This design was run with a modified .lib file in place of the original IHP SG13G2 PDK's. Gate delays, capacitances and power were changed (see the excerpt below), so these are not the results of the original IHP SG13G2. The PDK's .lef, .gds and wire RC files are unchanged.

$ cat src/rtl/bfly_pair_demux_16_to_32.sv
`default_nettype none
// ============================================================================
// Module   : bfly_pair_demux_16_to_32
// Purpose  : Radix-2 butterfly front end. Pairs consecutive 16-lane complex
//            blocks A,B and registers lane-wise A+B and A-B with one bit of
//            growth. A two-phase mux_sel (add, then sub) lets a downstream
//            32-to-16 select re-serialise the results at one block per cycle.
// Revision : 1.0 - initial release
// ============================================================================
module bfly_pair_demux_16_to_32 #(
    parameter int IN_WIDTH        = 9,
    parameter int OUT_WIDTH       = 10,
    parameter int PAIRS_PER_FRAME = 16
) (
    input  logic                        clk,
    input  logic                        rst,
    input  logic                        din_valid,
    input  logic                        din_sof,
    input  logic signed [IN_WIDTH-1:0]  din_R        [0:15],
    input  logic signed [IN_WIDTH-1:0]  din_Q        [0:15],
    output logic signed [OUT_WIDTH-1:0] dout_R_add00 [0:15],
    output logic signed [OUT_WIDTH-1:0] dout_Q_add00 [0:15],
    output logic signed [OUT_WIDTH-1:0] dout_R_sub00 [0:15],
    output logic signed [OUT_WIDTH-1:0] dout_Q_sub00 [0:15],
    output logic                        mux_sel,
    output logic                        dout_valid,
    output logic                        dout_last
);

    localparam int LANES = 16;
    localparam int CNT_W = (PAIRS_PER_FRAME > 1) ? $clog2(PAIRS_PER_FRAME) : 1;
    localparam int EXT_W = OUT_WIDTH - IN_WIDTH;
    localparam logic [CNT_W-1:0] LAST_CNT = CNT_W'(PAIRS_PER_FRAME - 1);

    typedef enum logic [0:0] {
        PAIR_EMPTY = 1'b0,
        PAIR_HALF  = 1'b1
    } pair_state_t;

    typedef enum logic [1:0] {
        OUT_IDLE = 2'd0,
        OUT_ADD  = 2'd1,
        OUT_SUB  = 2'd2
    } out_state_t;

    pair_state_t                 pair_state_q;
    out_state_t                  out_state_q;
    logic        [CNT_W-1:0]     pair_cnt_q;
    logic        [CNT_W-1:0]     pair_cnt_d;

    // Held A block waiting for its B partner
    logic signed [IN_WIDTH-1:0]  a_R_q   [0:LANES-1];
    logic signed [IN_WIDTH-1:0]  a_Q_q   [0:LANES-1];

    // Butterfly results: next-state from the held A and the incoming B
    logic signed [OUT_WIDTH-1:0] add_R_d [0:LANES-1];
    logic signed [OUT_WIDTH-1:0] add_Q_d [0:LANES-1];
    logic signed [OUT_WIDTH-1:0] sub_R_d [0:LANES-1];
    logic signed [OUT_WIDTH-1:0] sub_Q_d [0:LANES-1];
    logic signed [OUT_WIDTH-1:0] add_R_q [0:LANES-1];
    logic signed [OUT_WIDTH-1:0] add_Q_q [0:LANES-1];
    logic signed [OUT_WIDTH-1:0] sub_R_q [0:LANES-1];
    logic signed [OUT_WIDTH-1:0] sub_Q_q [0:LANES-1];

    logic                        mux_sel_q;
    logic                        dout_valid_q;
    logic                        dout_last_q;
    // Remembers that the pair just loaded closes the frame, so the SUB
    // phase one cycle later can flag it.
    logic                        last_pend_q;

    logic                        a_load;
    logic                        b_load;
    logic                        realign;

    // ------------------------------------------------------------------------
    // Input qualification. A start-of-frame block is always an A: in EMPTY it
    // is an ordinary capture, in HALF it replaces the stale held A.
    // ------------------------------------------------------------------------
    assign realign = din_valid & din_sof;
    assign a_load  = din_valid & ((pair_state_q == PAIR_EMPTY) | din_sof);
    assign b_load  = din_valid & (pair_state_q == PAIR_HALF) & ~din_sof;

    // Pair counter next state: frame start clears, each completed pair counts
    always_comb begin
        pair_cnt_d = pair_cnt_q;
        if (realign) begin
            pair_cnt_d = '0;
        end else if (b_load) begin
            pair_cnt_d = pair_cnt_q + 1'b1;
        end
    end

    // ------------------------------------------------------------------------
    // Per-lane butterfly: sign-extend both operands to the output width first
    // so the sum/difference is exact over the full input range.
    // ------------------------------------------------------------------------
    for (genvar g = 0; g < LANES; g++) begin : g_lane
        logic signed [OUT_WIDTH-1:0] a_r_ext;
        logic signed [OUT_WIDTH-1:0] a_q_ext;
        logic signed [OUT_WIDTH-1:0] b_r_ext;
        logic signed [OUT_WIDTH-1:0] b_q_ext;

        assign a_r_ext = {{EXT_W{a_R_q[g][IN_WIDTH-1]}}, a_R_q[g]};
        assign a_q_ext = {{EXT_W{a_Q_q[g][IN_WIDTH-1]}}, a_Q_q[g]};
        assign b_r_ext = {{EXT_W{din_R[g][IN_WIDTH-1]}}, din_R[g]};
        assign b_q_ext = {{EXT_W{din_Q[g][IN_WIDTH-1]}}, din_Q[g]};

        assign add_R_d[g] = a_r_ext + b_r_ext;
        assign add_Q_d[g] = a_q_ext + b_q_ext;
        assign sub_R_d[g] = a_r_ext - b_r_ext;
        assign sub_Q_d[g] = a_q_ext - b_q_ext;
    end

    // Pair FSM: tracks whether an A is held, captures A blocks, counts pairs
    always_ff @(posedge clk or posedge rst) begin
        if (rst) begin
            pair_state_q <= PAIR_EMPTY;
            pair_cnt_q   <= '0;
            for (int i = 0; i < LANES; i++) begin
                a_R_q[i] <= '0;
                a_Q_q[i] <= '0;
            end
        end else begin
            pair_cnt_q <= pair_cnt_d;
            if (a_load) begin
                for (int i = 0; i < LANES; i++) begin
                    a_R_q[i] <= din_R[i];
                    a_Q_q[i] <= din_Q[i];
                end
            end
            if (din_valid) begin
                case (pair_state_q)
                    PAIR_EMPTY: pair_state_q <= PAIR_HALF;
                    PAIR_HALF:  pair_state_q <= din_sof ? PAIR_HALF : PAIR_EMPTY;
                    default:    pair_state_q <= PAIR_EMPTY;
                endcase
            end
        end
    end

    // Result registers: load only when a B completes a pair, else hold
    always_ff @(posedge clk or posedge rst) begin
        if (rst) begin
            for (int i = 0; i < LANES; i++) begin
                add_R_q[i] <= '0;
                add_Q_q[i] <= '0;
                sub_R_q[i] <= '0;
                sub_Q_q[i] <= '0;
            end
        end else if (b_load) begin
            for (int i = 0; i < LANES; i++) begin
                add_R_q[i] <= add_R_d[i];
                add_Q_q[i] <= add_Q_d[i];
                sub_R_q[i] <= sub_R_d[i];
                sub_Q_q[i] <= sub_Q_d[i];
            end
        end
    end

    // Output FSM: one ADD cycle then one SUB cycle per loaded pair
    always_ff @(posedge clk or posedge rst) begin
        if (rst) begin
            out_state_q  <= OUT_IDLE;
            mux_sel_q    <= 1'b0;
            dout_valid_q <= 1'b0;
            dout_last_q  <= 1'b0;
            last_pend_q  <= 1'b0;
        end else if (b_load) begin
            // A fresh pair always starts in the add phase; the 2-cycle
            // minimum B spacing guarantees the previous SUB has completed.
            out_state_q  <= OUT_ADD;
            mux_sel_q    <= 1'b0;
            dout_valid_q <= 1'b1;
            dout_last_q  <= 1'b0;
            last_pend_q  <= (pair_cnt_q == LAST_CNT);
        end else begin
            case (out_state_q)
                OUT_ADD: begin
                    out_state_q  <= OUT_SUB;
                    mux_sel_q    <= 1'b1;
                    dout_valid_q <= 1'b1;
                    dout_last_q  <= last_pend_q;
                end
                default: begin
                    out_state_q  <= OUT_IDLE;
                    mux_sel_q    <= 1'b0;
                    dout_valid_q <= 1'b0;
                    dout_last_q  <= 1'b0;
                end
            endcase
        end
    end

    assign dout_R_add00 = add_R_q;
    assign dout_Q_add00 = add_Q_q;
    assign dout_R_sub00 = sub_R_q;
    assign dout_Q_sub00 = sub_Q_q;
    assign mux_sel      = mux_sel_q;
    assign dout_valid   = dout_valid_q;
    assign dout_last    = dout_last_q;

endmodule
`default_nettype wire

$ cat config.mk
export PLATFORM = ihp-sg13g2
export DESIGN_NAME = bfly_pair_demux_16_to_32
export DESIGN_NICKNAME = d
export VERILOG_FILES = /design/src/rtl/bfly_pair_demux_16_to_32.sv
export SDC_FILE = /design/constraint.sdc
export NUM_CORES = 2
export LEC_CHECK = 0
export BUFFER_PORTS_ARGS = -buffer_cell sg13g2_buf_1
export CORE_MARGIN = 22
export CORE_UTILIZATION = 60
export DETAILED_ROUTE_END_ITERATION = 12
export LIB_FILES = /design/modified/sg13g2_stdcell_typ_1p20V_25C.lib
export PLACE_DENSITY = 0.81
export SLEW_MARGIN = 40
export SYNTH_ARGS = -nofsm -noshare
export SYNTH_HDL_FRONTEND = slang
export SYNTH_SLANG_ARGS = --single-unit
$ cat constraint.sdc
create_clock -name clk -period 36.3 [get_ports clk]
set_input_delay 5.445 -clock clk [delete_from_list [all_inputs] [get_ports clk]]
set_output_delay 5.445 -clock clk [all_outputs]
set_load 0.02 [all_outputs]
$ cat ihp-sg13g2_excerpts/config.mk
# Excerpt of ihp-sg13g2/config.mk
# A value set with ?= is a default, which the design's own settings replace.
export DONT_USE_CELLS += \
sg13g2_lgcp_1 \
sg13g2_sighold \
sg13g2_slgcp_1 \
sg13g2_dfrbp_2
export IO_PLACER_V ?= Metal2
export IO_PLACER_H ?= Metal3
export CORE_MARGIN ?= 17.5
export PLACE_DENSITY ?= 0.65
export MIN_ROUTING_LAYER    ?= Metal2
export MAX_ROUTING_LAYER    ?= Metal5
$ cat ihp-sg13g2_excerpts/tech.lef
# Excerpt of ihp-sg13g2/lef/sg13g2_tech.lef
LAYER Metal1
  TYPE ROUTING ;
  DIRECTION HORIZONTAL ;
  PITCH 0.42 ;
  WIDTH 0.16 ;
END Metal1
LAYER Metal2
  TYPE ROUTING ;
  DIRECTION VERTICAL ;
  PITCH 0.48 ;
  WIDTH 0.20 ;
END Metal2
LAYER Metal3
  TYPE ROUTING ;
  DIRECTION HORIZONTAL ;
  PITCH 0.42 ;
  WIDTH 0.20 ;
END Metal3
LAYER Metal4
  TYPE ROUTING ;
  DIRECTION VERTICAL ;
  PITCH 0.48 ;
  WIDTH 0.20 ;
END Metal4
LAYER Metal5
  TYPE ROUTING ;
  DIRECTION HORIZONTAL ;
  PITCH 0.42 ;
  WIDTH 0.20 ;
END Metal5
# Excerpt of ihp-sg13g2/lef/sg13g2_stdcell.lef
SITE CoreSite
  CLASS CORE ;
  SIZE 0.48 BY 3.78 ;
END CoreSite
$ cat ihp-sg13g2_excerpts/setRC.tcl
# Excerpt of ihp-sg13g2/setRC.tcl
# Resistance in kohm and capacitance in pF, per um of wire. Final timing uses extracted values instead.
set_layer_rc -layer Metal2 -resistance 2.53519E-03 -capacitance 1.69121E-04
set_layer_rc -layer Metal3 -resistance 1.54329E-03 -capacitance 1.82832E-04
set_layer_rc -layer Metal4 -resistance 6.31424E-04 -capacitance 1.66454E-04
set_layer_rc -layer Metal5 -resistance 6.84051E-04 -capacitance 8.57431E-05
set_wire_rc -signal -resistance 2.07259E-03 -capacitance 1.73072E-04
set_wire_rc -clock -resistance 2.48603E-03 -capacitance 1.44812E-04
$ cat ihp-sg13g2_excerpts/modified/cells.lib
/* modified .lib: these are not the original PDK's values */
/* An excerpt, not the whole library; the values are the modified ones that the flow read. Cells:
   for some kinds of gate, the type with the most total area after synthesis. Some cells of the
   worst setup path after layout are included. Some of that path's arcs have their delay table, with
   only the index points near the path's slews and loads. Where several tables fit an arc's edges,
   the slowest sets its delay; tables that set no delay on this path are left out. The other tables
   are samples, cut to their first index points. Other cells, attributes and tables are omitted. */
/* /design/modified/sg13g2_stdcell_typ_1p20V_25C.lib (modified) */
library (sg13g2_stdcell_typ_1p20V_25C) {
  delay_model : table_lookup;
  capacitive_load_unit (1,pf);
  leakage_power_unit : "1pW";
  time_unit : "1ns";
  voltage_unit : "1V";
  nom_voltage : 1.2;
  power_lut_template (POWER_7x7ds1) {
    variable_1 : input_transition_time;
    variable_2 : total_output_net_capacitance;
  }
  lu_table_template (TIMING_DELAY_7x7ds1) {
    variable_1 : input_net_transition;
    variable_2 : total_output_net_capacitance;
  }
  power_lut_template (passive_POWER_7x1ds1) {
    variable_1 : input_transition_time;
  }
  cell (sg13g2_a221oi_1) {
    area : 14.5152;
    cell_leakage_power : 134.178;
    pin (Y) {
      direction : "output";
      function : "!((A1*A2)+(B1*B2)+C1)";
      max_capacitance : 0.3;
      timing () {
        related_pin : "A1";
        timing_sense : negative_unate;
        timing_type : combinational;
        cell_rise (TIMING_DELAY_7x7ds1) {
          index_1 ("0.0186, 0.0966");
          index_2 ("0.001, 0.0234");
          values ( \
            "0.0683456, 0.196704", \
            "0.0864877, 0.216192" \
          );
        }
      }
    }
    pin (A1) {
      direction : "input";
      capacitance : 0.00439049;
      rise_capacitance : 0.00435305;
      fall_capacitance : 0.00442794;
    }
    pin (A2) {
      direction : "input";
      capacitance : 0.00444366;
      rise_capacitance : 0.00451512;
      fall_capacitance : 0.0043722;
    }
    pin (B1) {
      direction : "input";
      capacitance : 0.0043283;
      rise_capacitance : 0.00431599;
      fall_capacitance : 0.00434062;
    }
    pin (B2) {
      direction : "input";
      capacitance : 0.00447047;
      rise_capacitance : 0.00456617;
      fall_capacitance : 0.00437479;
    }
    pin (C1) {
      direction : "input";
      capacitance : 0.00422673;
      rise_capacitance : 0.00434139;
      fall_capacitance : 0.00411208;
    }
  }
  cell (sg13g2_and2_1) {
    area : 9.072;
    cell_leakage_power : 118.345;
    pin (X) {
      direction : "output";
      function : "(A*B)";
      max_capacitance : 0.3;
      timing () {
        related_pin : "A";
        timing_sense : positive_unate;
        timing_type : combinational;
        cell_rise (TIMING_DELAY_7x7ds1) {
          index_1 ("0.0186, 0.0966");
          index_2 ("0.001, 0.0234");
          values ( \
            "0.0669605, 0.136433", \
            "0.0994721, 0.169927" \
          );
        }
      }
    }
    pin (A) {
      direction : "input";
      capacitance : 0.00305107;
      rise_capacitance : 0.00305324;
      fall_capacitance : 0.00304889;
    }
    pin (B) {
      direction : "input";
      capacitance : 0.00304334;
      rise_capacitance : 0.0031074;
      fall_capacitance : 0.00297929;
    }
  }
  cell (sg13g2_buf_1) {
    area : 7.2576;
    cell_leakage_power : 60.6744;
    pin (X) {
      direction : "output";
      function : "A";
      max_capacitance : 0.3;
      timing () {
        related_pin : "A";
        timing_sense : positive_unate;
        timing_type : combinational;
        cell_rise (TIMING_DELAY_7x7ds1) {
          index_1 ("0.0186, 0.0966, 0.174, 0.3294, 0.6408, 1.263");
          index_2 ("0.0234, 0.039, 0.0648, 0.108");
          values ( \
            "0.0726485, 0.100101, 0.145416, 0.22111", \
            "0.0940136, 0.121511, 0.166755, 0.242565", \
            "0.107591, 0.135036, 0.180356, 0.256065", \
            "0.127704, 0.155097, 0.200212, 0.275832", \
            "0.156875, 0.184034, 0.229091, 0.30443", \
            "0.198558, 0.225668, 0.270366, 0.345807" \
          );
        }
        cell_fall (TIMING_DELAY_7x7ds1) {
          index_1 ("0.0186, 0.0966, 0.174");
          index_2 ("0.039, 0.0648");
          values ( \
            "0.0899476, 0.126106", \
            "0.111564, 0.147751", \
            "0.125069, 0.161352" \
          );
        }
      }
    }
    pin (A) {
      direction : "input";
      capacitance : 0.00224076;
      rise_capacitance : 0.0022698;
      fall_capacitance : 0.00221171;
    }
  }
  cell (sg13g2_dfrbpq_1) {
    area : 48.9888;
    cell_leakage_power : 280.784;
    pin (Q) {
      direction : "output";
      function : "IQ";
      max_capacitance : 0.3;
      timing () {
        related_pin : "CLK";
        timing_sense : non_unate;
        timing_type : rising_edge;
        cell_rise (TIMING_DELAY_7x7ds1) {
          index_1 ("0.0186, 0.0966");
          index_2 ("0.001, 0.0234, 0.039");
          values ( \
            "0.0937872, 0.132934, 0.158923", \
            "0.11633, 0.155821, 0.18188" \
          );
        }
      }
    }
    pin (CLK) {
      direction : "input";
      capacitance : 0.00387755;
      rise_capacitance : 0.00415709;
      fall_capacitance : 0.00355142;
      internal_power () {
        rise_power (passive_POWER_7x1ds1) {
          index_1 ("0.0186, 0.0966, 0.174");
          values ( \
            "0.0132562, 0.0127926, 0.0128243" \
          );
        }
      }
    }
    pin (D) {
      direction : "input";
      capacitance : 0.00198747;
      rise_capacitance : 0.00197334;
      fall_capacitance : 0.00200161;
    }
    pin (RESET_B) {
      direction : "input";
      capacitance : 0.00712132;
      rise_capacitance : 0.00713523;
      fall_capacitance : 0.00710973;
    }
    ff (IQ,IQN) {
      clear : "RESET_B'";
      clocked_on : "CLK";
      next_state : "D";
    }
  }
  cell (sg13g2_inv_1) {
    area : 5.4432;
    cell_leakage_power : 44.7323;
    pin (Y) {
      direction : "output";
      function : "!(A)";
      max_capacitance : 0.3;
      timing () {
        related_pin : "A";
        timing_sense : negative_unate;
        timing_type : combinational;
        cell_rise (TIMING_DELAY_7x7ds1) {
          index_1 ("0.0186, 0.0966, 0.174");
          index_2 ("0.001, 0.0234");
          values ( \
            "0.0137783, 0.0568809", \
            "0.0266884, 0.0853439", \
            "0.0331377, 0.10789" \
          );
        }
      }
    }
    pin (A) {
      direction : "input";
      capacitance : 0.0040431;
      rise_capacitance : 0.00411607;
      fall_capacitance : 0.00397015;
    }
  }
  cell (sg13g2_mux2_1) {
    area : 18.144;
    cell_leakage_power : 130.56;
    pin (X) {
      direction : "output";
      function : "(!S*A0)+(S*A1)";
      max_capacitance : 0.3;
      timing () {
        related_pin : "S";
        timing_sense : negative_unate;
        timing_type : combinational;
        when : "(A0 * !A1)";
        cell_fall (TIMING_DELAY_7x7ds1) {
          index_1 ("0.0186, 0.0966, 0.174");
          index_2 ("0.001, 0.0234, 0.039");
          values ( \
            "0.145537, 0.214918, 0.252852", \
            "0.180592, 0.249897, 0.287958", \
            "0.202929, 0.272111, 0.310329" \
          );
        }
      }
    }
    pin (A0) {
      direction : "input";
      capacitance : 0.0035591;
      rise_capacitance : 0.00361345;
      fall_capacitance : 0.00350474;
    }
    pin (A1) {
      direction : "input";
      capacitance : 0.0036923;
      rise_capacitance : 0.00374643;
      fall_capacitance : 0.00363817;
    }
    pin (S) {
      direction : "input";
      capacitance : 0.0064644;
      rise_capacitance : 0.00652364;
      fall_capacitance : 0.00640516;
    }
  }
  cell (sg13g2_nand2_1) {
    area : 7.2576;
    cell_leakage_power : 45.4975;
    pin (Y) {
      direction : "output";
      function : "!(A*B)";
      max_capacitance : 0.3;
      timing () {
        related_pin : "A";
        timing_sense : negative_unate;
        timing_type : combinational;
        cell_rise (TIMING_DELAY_7x7ds1) {
          index_1 ("0.0186, 0.0966");
          index_2 ("0.001, 0.0234, 0.039");
          values ( \
            "0.0154482, 0.059065, 0.0884653", \
            "0.0297198, 0.0880688, 0.118518" \
          );
        }
      }
    }
    pin (A) {
      direction : "input";
      capacitance : 0.00360741;
      rise_capacitance : 0.00365955;
      fall_capacitance : 0.00355528;
    }
    pin (B) {
      direction : "input";
      capacitance : 0.00372265;
      rise_capacitance : 0.00387004;
      fall_capacitance : 0.00357525;
    }
  }
  cell (sg13g2_nor2_1) {
    area : 7.2576;
    cell_leakage_power : 66.3388;
    pin (Y) {
      direction : "output";
      function : "!(A+B)";
      max_capacitance : 0.3;
      timing () {
        related_pin : "A";
        timing_sense : negative_unate;
        timing_type : combinational;
        cell_rise (TIMING_DELAY_7x7ds1) {
          index_1 ("0.0186, 0.0966");
          index_2 ("0.001, 0.0234, 0.039");
          values ( \
            "0.0243298, 0.100292, 0.152364", \
            "0.0380541, 0.118343, 0.17059" \
          );
        }
      }
    }
    pin (A) {
      direction : "input";
      capacitance : 0.0044698;
      rise_capacitance : 0.0044279;
      fall_capacitance : 0.00451169;
    }
    pin (B) {
      direction : "input";
      capacitance : 0.00429102;
      rise_capacitance : 0.00439937;
      fall_capacitance : 0.00418265;
    }
  }
  cell (sg13g2_o21ai_1) {
    area : 9.072;
    cell_leakage_power : 102.578;
    pin (Y) {
      direction : "output";
      function : "!((A1+A2)*B1)";
      max_capacitance : 0.3;
      timing () {
        related_pin : "A1";
        timing_sense : negative_unate;
        timing_type : combinational;
        cell_rise (TIMING_DELAY_7x7ds1) {
          index_1 ("0.0186, 0.0966");
          index_2 ("0.0648, 0.108");
          values ( \
            "0.55374, 0.877194", \
            "0.589642, 0.91285" \
          );
        }
      }
      internal_power () {
        related_pin : "B1";
        rise_power (POWER_7x7ds1) {
          index_1 ("0.0186, 0.0966");
          index_2 ("0.001, 0.0234, 0.039");
          values ( \
            "0.00146722, 0.00191215, 0.00190555", \
            "0.00133435, 0.00170767, 0.00174143" \
          );
        }
      }
    }
    pin (A1) {
      direction : "input";
      capacitance : 0.003911;
      rise_capacitance : 0.00401845;
      fall_capacitance : 0.00380355;
    }
    pin (A2) {
      direction : "input";
      capacitance : 0.0038751;
      rise_capacitance : 0.00409195;
      fall_capacitance : 0.00365825;
    }
    pin (B1) {
      direction : "input";
      capacitance : 0.00372317;
      rise_capacitance : 0.00382756;
      fall_capacitance : 0.00361878;
    }
  }
  cell (sg13g2_or2_1) {
    area : 9.072;
    cell_leakage_power : 65.4901;
    pin (X) {
      direction : "output";
      function : "(A+B)";
      max_capacitance : 0.3;
      timing () {
        related_pin : "A";
        timing_sense : positive_unate;
        timing_type : combinational;
        cell_rise (TIMING_DELAY_7x7ds1) {
          index_1 ("0.0186, 0.0966, 0.174");
          index_2 ("0.001, 0.0234, 0.039");
          values ( \
            "0.0377657, 0.0819685, 0.111069", \
            "0.0626654, 0.107219, 0.136354", \
            "0.078723, 0.123859, 0.152967" \
          );
        }
      }
    }
    pin (A) {
      direction : "input";
      capacitance : 0.00269094;
      rise_capacitance : 0.00268064;
      fall_capacitance : 0.00270123;
    }
    pin (B) {
      direction : "input";
      capacitance : 0.00250386;
      rise_capacitance : 0.00256037;
      fall_capacitance : 0.00244734;
    }
  }
  cell (sg13g2_xnor2_1) {
    area : 14.5152;
    cell_leakage_power : 179.186;
    pin (Y) {
      direction : "output";
      function : "!(A^B)";
      max_capacitance : 0.3;
      timing () {
        related_pin : "A";
        timing_sense : non_unate;
        timing_type : combinational;
        cell_rise (TIMING_DELAY_7x7ds1) {
          index_1 ("0.0186, 0.0966, 0.174");
          index_2 ("0.001, 0.0234");
          values ( \
            "0.0505884, 0.173366", \
            "0.0762022, 0.203282", \
            "0.0921139, 0.229121" \
          );
        }
      }
      internal_power () {
        related_pin : "B";
        rise_power (POWER_7x7ds1) {
          index_1 ("0.0186, 0.0966, 0.174");
          index_2 ("0.001, 0.0234");
          values ( \
            "0.00922741, 0.00918906", \
            "0.00883627, 0.00901914", \
            "0.00884274, 0.00903531" \
          );
        }
      }
    }
    pin (A) {
      direction : "input";
      capacitance : 0.00697102;
      rise_capacitance : 0.00701218;
      fall_capacitance : 0.00692986;
    }
    pin (B) {
      direction : "input";
      capacitance : 0.0063095;
      rise_capacitance : 0.00633592;
      fall_capacitance : 0.00628309;
    }
  }
}
Results with the modified .lib:
* Cells and area after synthesis, for the excerpt's cell types
** Cells by type
- dfrbpq_1 :: number 906, total area 44383.9 um2
- o21ai_1 :: number 825, total area 7484.4 um2
- xnor2_1 :: number 430, total area 6241.5 um2
- nand2_1 :: number 821, total area 5958.5 um2
- buf_1 :: number 765, total area 5552.1 um2
- mux2_1 :: number 278, total area 5044.0 um2
- nor2_1 :: number 382, total area 2772.4 um2
- a221oi_1 :: number 188, total area 2728.9 um2
- inv_1 :: number 229, total area 1246.5 um2
- or2_1 :: number 87, total area 789.3 um2
- and2_1 :: number 64, total area 580.6 um2
- types not in the excerpt (25) :: number 1944, total area 21018.3 um2
- total :: number 6919, total area 103800.3 um2

* Cell delays on the worst setup path of the routed design
Extracted parasitics: loads include the wires, and delays are computed at the effective capacitance, not at the whole load.
** Start of the path
- Kind :: input to register
- Arrival at the input port :: 5.4450 ns
** Arc by arc
- buf_1 :: pins A->X, transitions fall->fall, wire delay to the input 0.0001 ns, input transition 0.0001 ns, fanout 5, load 0.0418 pF, arc delay 0.0878 ns, arrival at the output 5.5329 ns
- o21ai_1 :: pins A1->Y, transitions fall->rise, wire delay to the input 0.0015 ns, input transition 0.0847 ns, fanout 8, load 0.0792 pF, arc delay 0.6906 ns, arrival at the output 6.2250 ns
- buf_1 :: pins A->X, transitions rise->rise, wire delay to the input 0.0014 ns, input transition 0.8583 ns, fanout 7, load 0.0438 pF, arc delay 0.2067 ns, arrival at the output 6.4330 ns
- buf_1 :: pins A->X, transitions rise->rise, wire delay to the input 0.0006 ns, input transition 0.1181 ns, fanout 8, load 0.0551 pF, arc delay 0.1528 ns, arrival at the output 6.5865 ns
- buf_1 :: pins A->X, transitions rise->rise, wire delay to the input 0.0014 ns, input transition 0.1442 ns, fanout 8, load 0.0610 pF, arc delay 0.1673 ns, arrival at the output 6.7552 ns
- buf_1 :: pins A->X, transitions rise->rise, wire delay to the input 0.0012 ns, input transition 0.1590 ns, fanout 6, load 0.0328 pF, arc delay 0.1213 ns, arrival at the output 6.8776 ns
- buf_1 :: pins A->X, transitions rise->rise, wire delay to the input 0.0004 ns, input transition 0.0880 ns, fanout 7, load 0.0496 pF, arc delay 0.1372 ns, arrival at the output 7.0152 ns
- buf_1 :: pins A->X, transitions rise->rise, wire delay to the input 0.0011 ns, input transition 0.1303 ns, fanout 8, load 0.0654 pF, arc delay 0.1733 ns, arrival at the output 7.1896 ns
- mux2_1 :: pins S->X, transitions rise->fall, wire delay to the input 0.0009 ns, input transition 0.1702 ns, fanout 1, load 0.0048 pF, arc delay 0.2136 ns, arrival at the output 7.4040 ns
** At the end point
- Arrival time :: 7.4041 ns
- Required time :: 36.4734 ns
- Setup slack :: 29.0693 ns

Results with the modified .lib:
==> impl_results.html <==
<table>
<tr><th>Metric</th><th>Value</th></tr>
<tr><th colspan="2">Die</th></tr>
<tr><td>Tapcell Cnt</td><td>0</td></tr>
<tr><td>I/O Pins</td><td>935</td></tr>
<tr><td>Cell Rows</td><td>109</td></tr>
<tr><td>Die Ht</td><td>459.9 µm</td></tr>
<tr><td>Die area</td><td>211500 µm²</td></tr>
<tr><td>Die Wd</td><td>459.9 µm</td></tr>
<tr><td>Starting Density</td><td>60.61%</td></tr>
<tr><td>Area of the core</td><td>171300 µm²</td></tr>
<tr><th colspan="2">Detailed routing</th></tr>
<tr><td>Total number of vias</td><td>50810</td></tr>
<tr><td>Total wire length</td><td>234.9 mm</td></tr>
<tr><td>Detailed router's first-iteration violation count</td><td>3871</td></tr>
<tr><td>Average wire length per cell after detail routing</td><td>30.69 µm</td></tr>
<tr><td>Count of unresolved DRC violations after routing</td><td>0</td></tr>
<tr><td>Routed length on Metal3</td><td>101.6 mm</td></tr>
<tr><td>Avg Vias per Cell</td><td>6.639</td></tr>
<tr><td>Number of detailed-routing iterations run before antenna repair</td><td>5</td></tr>
<tr><td>Number of nets with antenna violations after detailed routing</td><td>0</td></tr>
<tr><td>WL Metal2</td><td>117.2 mm</td></tr>
<tr><td>Wire length on Metal4</td><td>15.84 mm</td></tr>
<tr><th colspan="2">Synthesis</th></tr>
<tr><td>Area contributors post-synth</td><td>dfrbpq_1, o21ai_1, xnor2_1</td></tr>
<tr><td>Post-Synthesis Net Count</td><td>7211</td></tr>
<tr><td>Largest family of logic cells by synthesized area</td><td>simple AND/OR/NAND/NOR gates</td></tr>
<tr><td>Distinct cell type count of the synthesized netlist</td><td>36</td></tr>
<tr><td>Post-synthesis average cell area</td><td>15.00 µm²</td></tr>
<tr><td>Post-synth design cell area</td><td>103800 µm²</td></tr>
<tr><td>Cell type with the largest total area after synthesis</td><td>dfrbpq_1</td></tr>
<tr><td>Number of instances in the synthesized netlist</td><td>6919</td></tr>
<tr><td>Area share of the leading cell type in the synthesized netlist</td><td>42.76%</td></tr>
<tr><td>Most used flip-flop cell after synthesis</td><td>dfrbpq_1</td></tr>
<tr><td>Flip-flop and latch count after synthesis</td><td>906</td></tr>
<tr><td>Post-synthesis simple-gate area fraction</td><td>19.35%</td></tr>
<tr><td>Share of synthesized area occupied by flip-flops and latches</td><td>42.76%</td></tr>
<tr><td>Compound-gate portion of the synthesized area</td><td>15.06%</td></tr>
<tr><td>Share of the synthesized netlist area taken by xor and xnor gates</td><td>9.341%</td></tr>
<tr><td>Number of warnings printed during yosys synthesis</td><td>1</td></tr>
<tr><td>Mux cell area share after synthesis</td><td>4.859%</td></tr>
<tr><th colspan="2">Clocking</th></tr>
<tr><td>CTS tree</td><td>done</td></tr>
<tr><td>Postcts setup bufs</td><td>0</td></tr>
<tr><td>Quantity of hold-fixing buffers added after cts</td><td>0</td></tr>
<tr><td>Clk Latency, worst-skew pair</td><td>250 ps</td></tr>
<tr><td>Clock Tree Buf Depth</td><td>4</td></tr>
<tr><td>Worst-path clk slew</td><td>20 ps</td></tr>
<tr><td>Root Buffer Master</td><td>buf_16</td></tr>
<tr><td>Number of instances resized during post-cts repair</td><td>0</td></tr>
<tr><td>Number of clock buffers inserted by TritonCTS</td><td>163</td></tr>
<tr><td>Sinks on Clock Net</td><td>906</td></tr>
<tr><td>Max H-tree Level</td><td>5</td></tr>
<tr><th colspan="2">Timing</th></tr>
<tr><td>RSZ-0062 raised after global routing</td><td>false</td></tr>
<tr><td>Share of the clock period used by the worst path after layout</td><td>19.92%</td></tr>
<tr><td>Peak clock frequency supported by timing</td><td>138.3 MHz</td></tr>
<tr><td>Number of max-fanout violations in the final report</td><td>1</td></tr>
<tr><td>Number of setup violations in the final report</td><td>0</td></tr>
<tr><td>Slew of the pin with the lowest slew margin</td><td>858.3 ps</td></tr>
<tr><td>Worst-case headroom to the max-slew limit</td><td>65.77%</td></tr>
<tr><td>Final min period</td><td>7231 ps</td></tr>
<tr><td>Max Slew Vio Count</td><td>0</td></tr>
<tr><td>Setup Total Neg Slack</td><td>0 ps</td></tr>
<tr><td>Setup slack after layout</td><td>29070 ps</td></tr>
<tr><td>Endpoints failing hold</td><td>0</td></tr>
<tr><td>Maximum clock skew at final layout</td><td>10.25 ps</td></tr>
<tr><th colspan="2">Job</th></tr>
<tr><td>Number of maximum-capacitance constraint violations</td><td>0</td></tr>
<tr><th colspan="2">Global route</th></tr>
<tr><td>Overall fraction of global-route tracks in use</td><td>13.82%</td></tr>
<tr><td>Via count of the first global-routing pass</td><td>48720</td></tr>
<tr><td>Initial antenna violation count</td><td>2</td></tr>
<tr><td>Maximum number of pins on one net before global-route repair</td><td>17</td></tr>
<tr><td>Wire length of the first global-routing pass</td><td>350.2 mm</td></tr>
<tr><td>Remaining Overflow, GRT</td><td>0</td></tr>
<tr><th colspan="2">Worst hold path</th></tr>
<tr><td>Source of the worst hold timing path</td><td>dout_R_sub00[159]</td></tr>
<tr><td>Worst Hold Path Cells</td><td>2</td></tr>
<tr><td>Class of the most critical hold timing path</td><td>register to register</td></tr>
<tr><td>Worst Hold End</td><td>dout_R_sub00[159]</td></tr>
<tr><th colspan="2">Critical path</th></tr>
<tr><td>Origin of the critical flop-to-flop path</td><td>pair_state_q</td></tr>
<tr><td>Worst endpoint required time</td><td>36470 ps</td></tr>
<tr><td>Worst R2R Setup Slack</td><td>34220 ps</td></tr>
<tr><td>R2R Path End</td><td>a_R_q[75]</td></tr>
<tr><td>Reg2Reg Depth</td><td>9</td></tr>
<tr><td>Startpoint type of the worst setup path</td><td>primary input</td></tr>
<tr><td>Setup crit end kind</td><td>register</td></tr>
<tr><td>Data arrival, critical path</td><td>7400 ps</td></tr>
<tr><td>Worst Setup Path Type</td><td>primary input to register</td></tr>
<tr><td>Maximum fanout encountered on the critical timing path</td><td>8</td></tr>
<tr><th colspan="2">Placed design</th></tr>
<tr><td>Cell count after placement</td><td>7475</td></tr>
<tr><td>Detail Placement HPWL</td><td>189.3 mm</td></tr>
<tr><td>Count of port buffers added during placement</td><td>934</td></tr>
<tr><td>Worst slack at placement</td><td>28810 ps</td></tr>
<tr><td>Last weighted congestion value of the routability-driven placer</td><td>0.6091</td></tr>
<tr><th colspan="2">Finish</th></tr>
<tr><td>Number of nets in the final layout</td><td>7932</td></tr>
<tr><td>Total area of multi-input combinational cells</td><td>50460 µm²</td></tr>
<tr><td>FF/Latch Area</td><td>44380 µm²</td></tr>
<tr><td>Non-filler cells, final</td><td>7653</td></tr>
<tr><td>Final antenna diode count</td><td>0</td></tr>
<tr><td>Fill cell count</td><td>7922</td></tr>
<tr><td>Signed area change from the synthesized netlist to the final layout</td><td>10.65%</td></tr>
<tr><td>Share of cells above drive strength 1</td><td>2.783%</td></tr>
<tr><th colspan="2">Run status</th></tr>
<tr><td>Violated checks</td><td>max-fanout violations</td></tr>
<tr><td>Outcome</td><td>complete, but fails checks</td></tr>
<tr><th colspan="2">Pwr</th></tr>
<tr><td>Power density over the cells</td><td>40.63 nW/µm²</td></tr>
<tr><td>Maximum resistive drop on vdd</td><td>1526 µV</td></tr>
<tr><td>Reported leakage power</td><td>3774 nW</td></tr>
<tr><td>Total Power Consumption</td><td>4.666 mW</td></tr>
</table>
[kinds of logic after synthesis]
family,count (synthesis)
multiplexers,278
AO/OA/AOI/OAI,1531
XOR/XNOR,668
AND/OR/NAND/NOR,2386
flip-flops,906
buffers and inverters,1150
[where the power goes]
part           total, mW  internal [mW]  switching (mW)
clock network       1.36          0.983           0.371
registers           2.25           2.07           0.176
logic               1.06          0.392           0.666
total               4.67           3.45            1.21
[cells in the final DEF (no fill, tap or decap), types with 65 or more instances in the layout]
cell type  count
a22oi_1       87
inv_1        229
mux2_1       278
nand2b_1     203
buf_1       1477
dfrbpq_1     906
a21o_1       131
xor2_1       238
nand3_1      215
nor2b_1      268
a221oi_1     188
nand4_1       65
nor2_1       382
nor3_1       151
o21ai_1      825
xnor2_1      430
a21oi_1      284
or2_1         87
nand2_1      821
buf_16       177
[Yosys cell counts, types with 4 or more instances]
cell,instances
buf_2,82
buf_8,21
xor2_1,238
nand4_1,65
nand2b_1,203
or2_1,87
buf_1,765
nor2b_2,4
buf_4,48
a22oi_1,87
and3_1,18
nand2b_2,6
a221oi_1,188
nor4_1,31
a21oi_2,15
nor3_1,151
inv_1,229
nand2_1,821
or3_1,12
nand3_1,215
and2_1,64
buf_16,5
nor2_1,382
dfrbpq_1,906
nand3b_1,22
a21oi_1,284
nor3_2,8
nor2b_1,268
and4_1,27
o21ai_1,825
mux2_1,278
a21o_1,131
xnor2_1,430
[cell type report]
class                   count  area share, %
repair buffers           1477          9.333
flip-flops and latches    906          38.64
clock inverters             1        0.01580
multi-input cells        4863          43.93
clock buffers             177          6.990
inverters                 229          1.085
[critical path: stages]
cell and delay, ps:
buf_1 90, o21ai_1 690, buf_1 210, buf_1 150, buf_1 170, buf_1 120
buf_1 140, buf_1 170, mux2_1 210
[state kept, by name, indices dropped and copies added (netlist names)]
register      flops
pair_state_q      1
last_pend_q       1
out_state_q       1
dout_Q_sub00    152
a_Q_q           144
dout_Q_add00    152
a_R_q           144
dout_R_add00    144
dout_R_sub00    160
mux_sel           1
dout_valid        1
dout_last         1
pair_cnt_q        4
[metal layers]
metal / up-vias / global-route usage [%] / share of wire, %
Metal2: 23780 / 34.03 / 50
Metal4: 33 / 1.301 / 6.7
Metal1: 25140 / - / -
Metal3: 1853 / 21.29 / 43
Metal5: - / 0.02247 / 0.12
[metrics by stage]
step                      instance area (µm²)  hold WS [ps]  util [%]
final                                  114900         180.6     67.06
after global routing                   114900         187.5     67.06
after CTS                              114900         180.8     67.06
after detailed placement               106800         177.8     62.36
after global placement                 106800         176.6     62.36
after floorplan                        103800         164.3         -
[worst max-delay path by stage]
| stage | start | end | cells past startpoint |
|---|---|---|---|
| 6_report | din_sof | a_R_q[75] | 9 |
| 5_1_grt | din_sof | a_R_q[76] | 9 |
| 2_1_floorplan | rst | a_Q_q[0] | 1 |
| 3_3_place_gp | din_sof | a_R_q[77] | 9 |
| 3_5_place_dp | din_sof | a_R_q[77] | 9 |
| 4_1_cts | din_sof | a_R_q[73] | 9 |
Note: power is estimated with default switching activity, not from simulation.
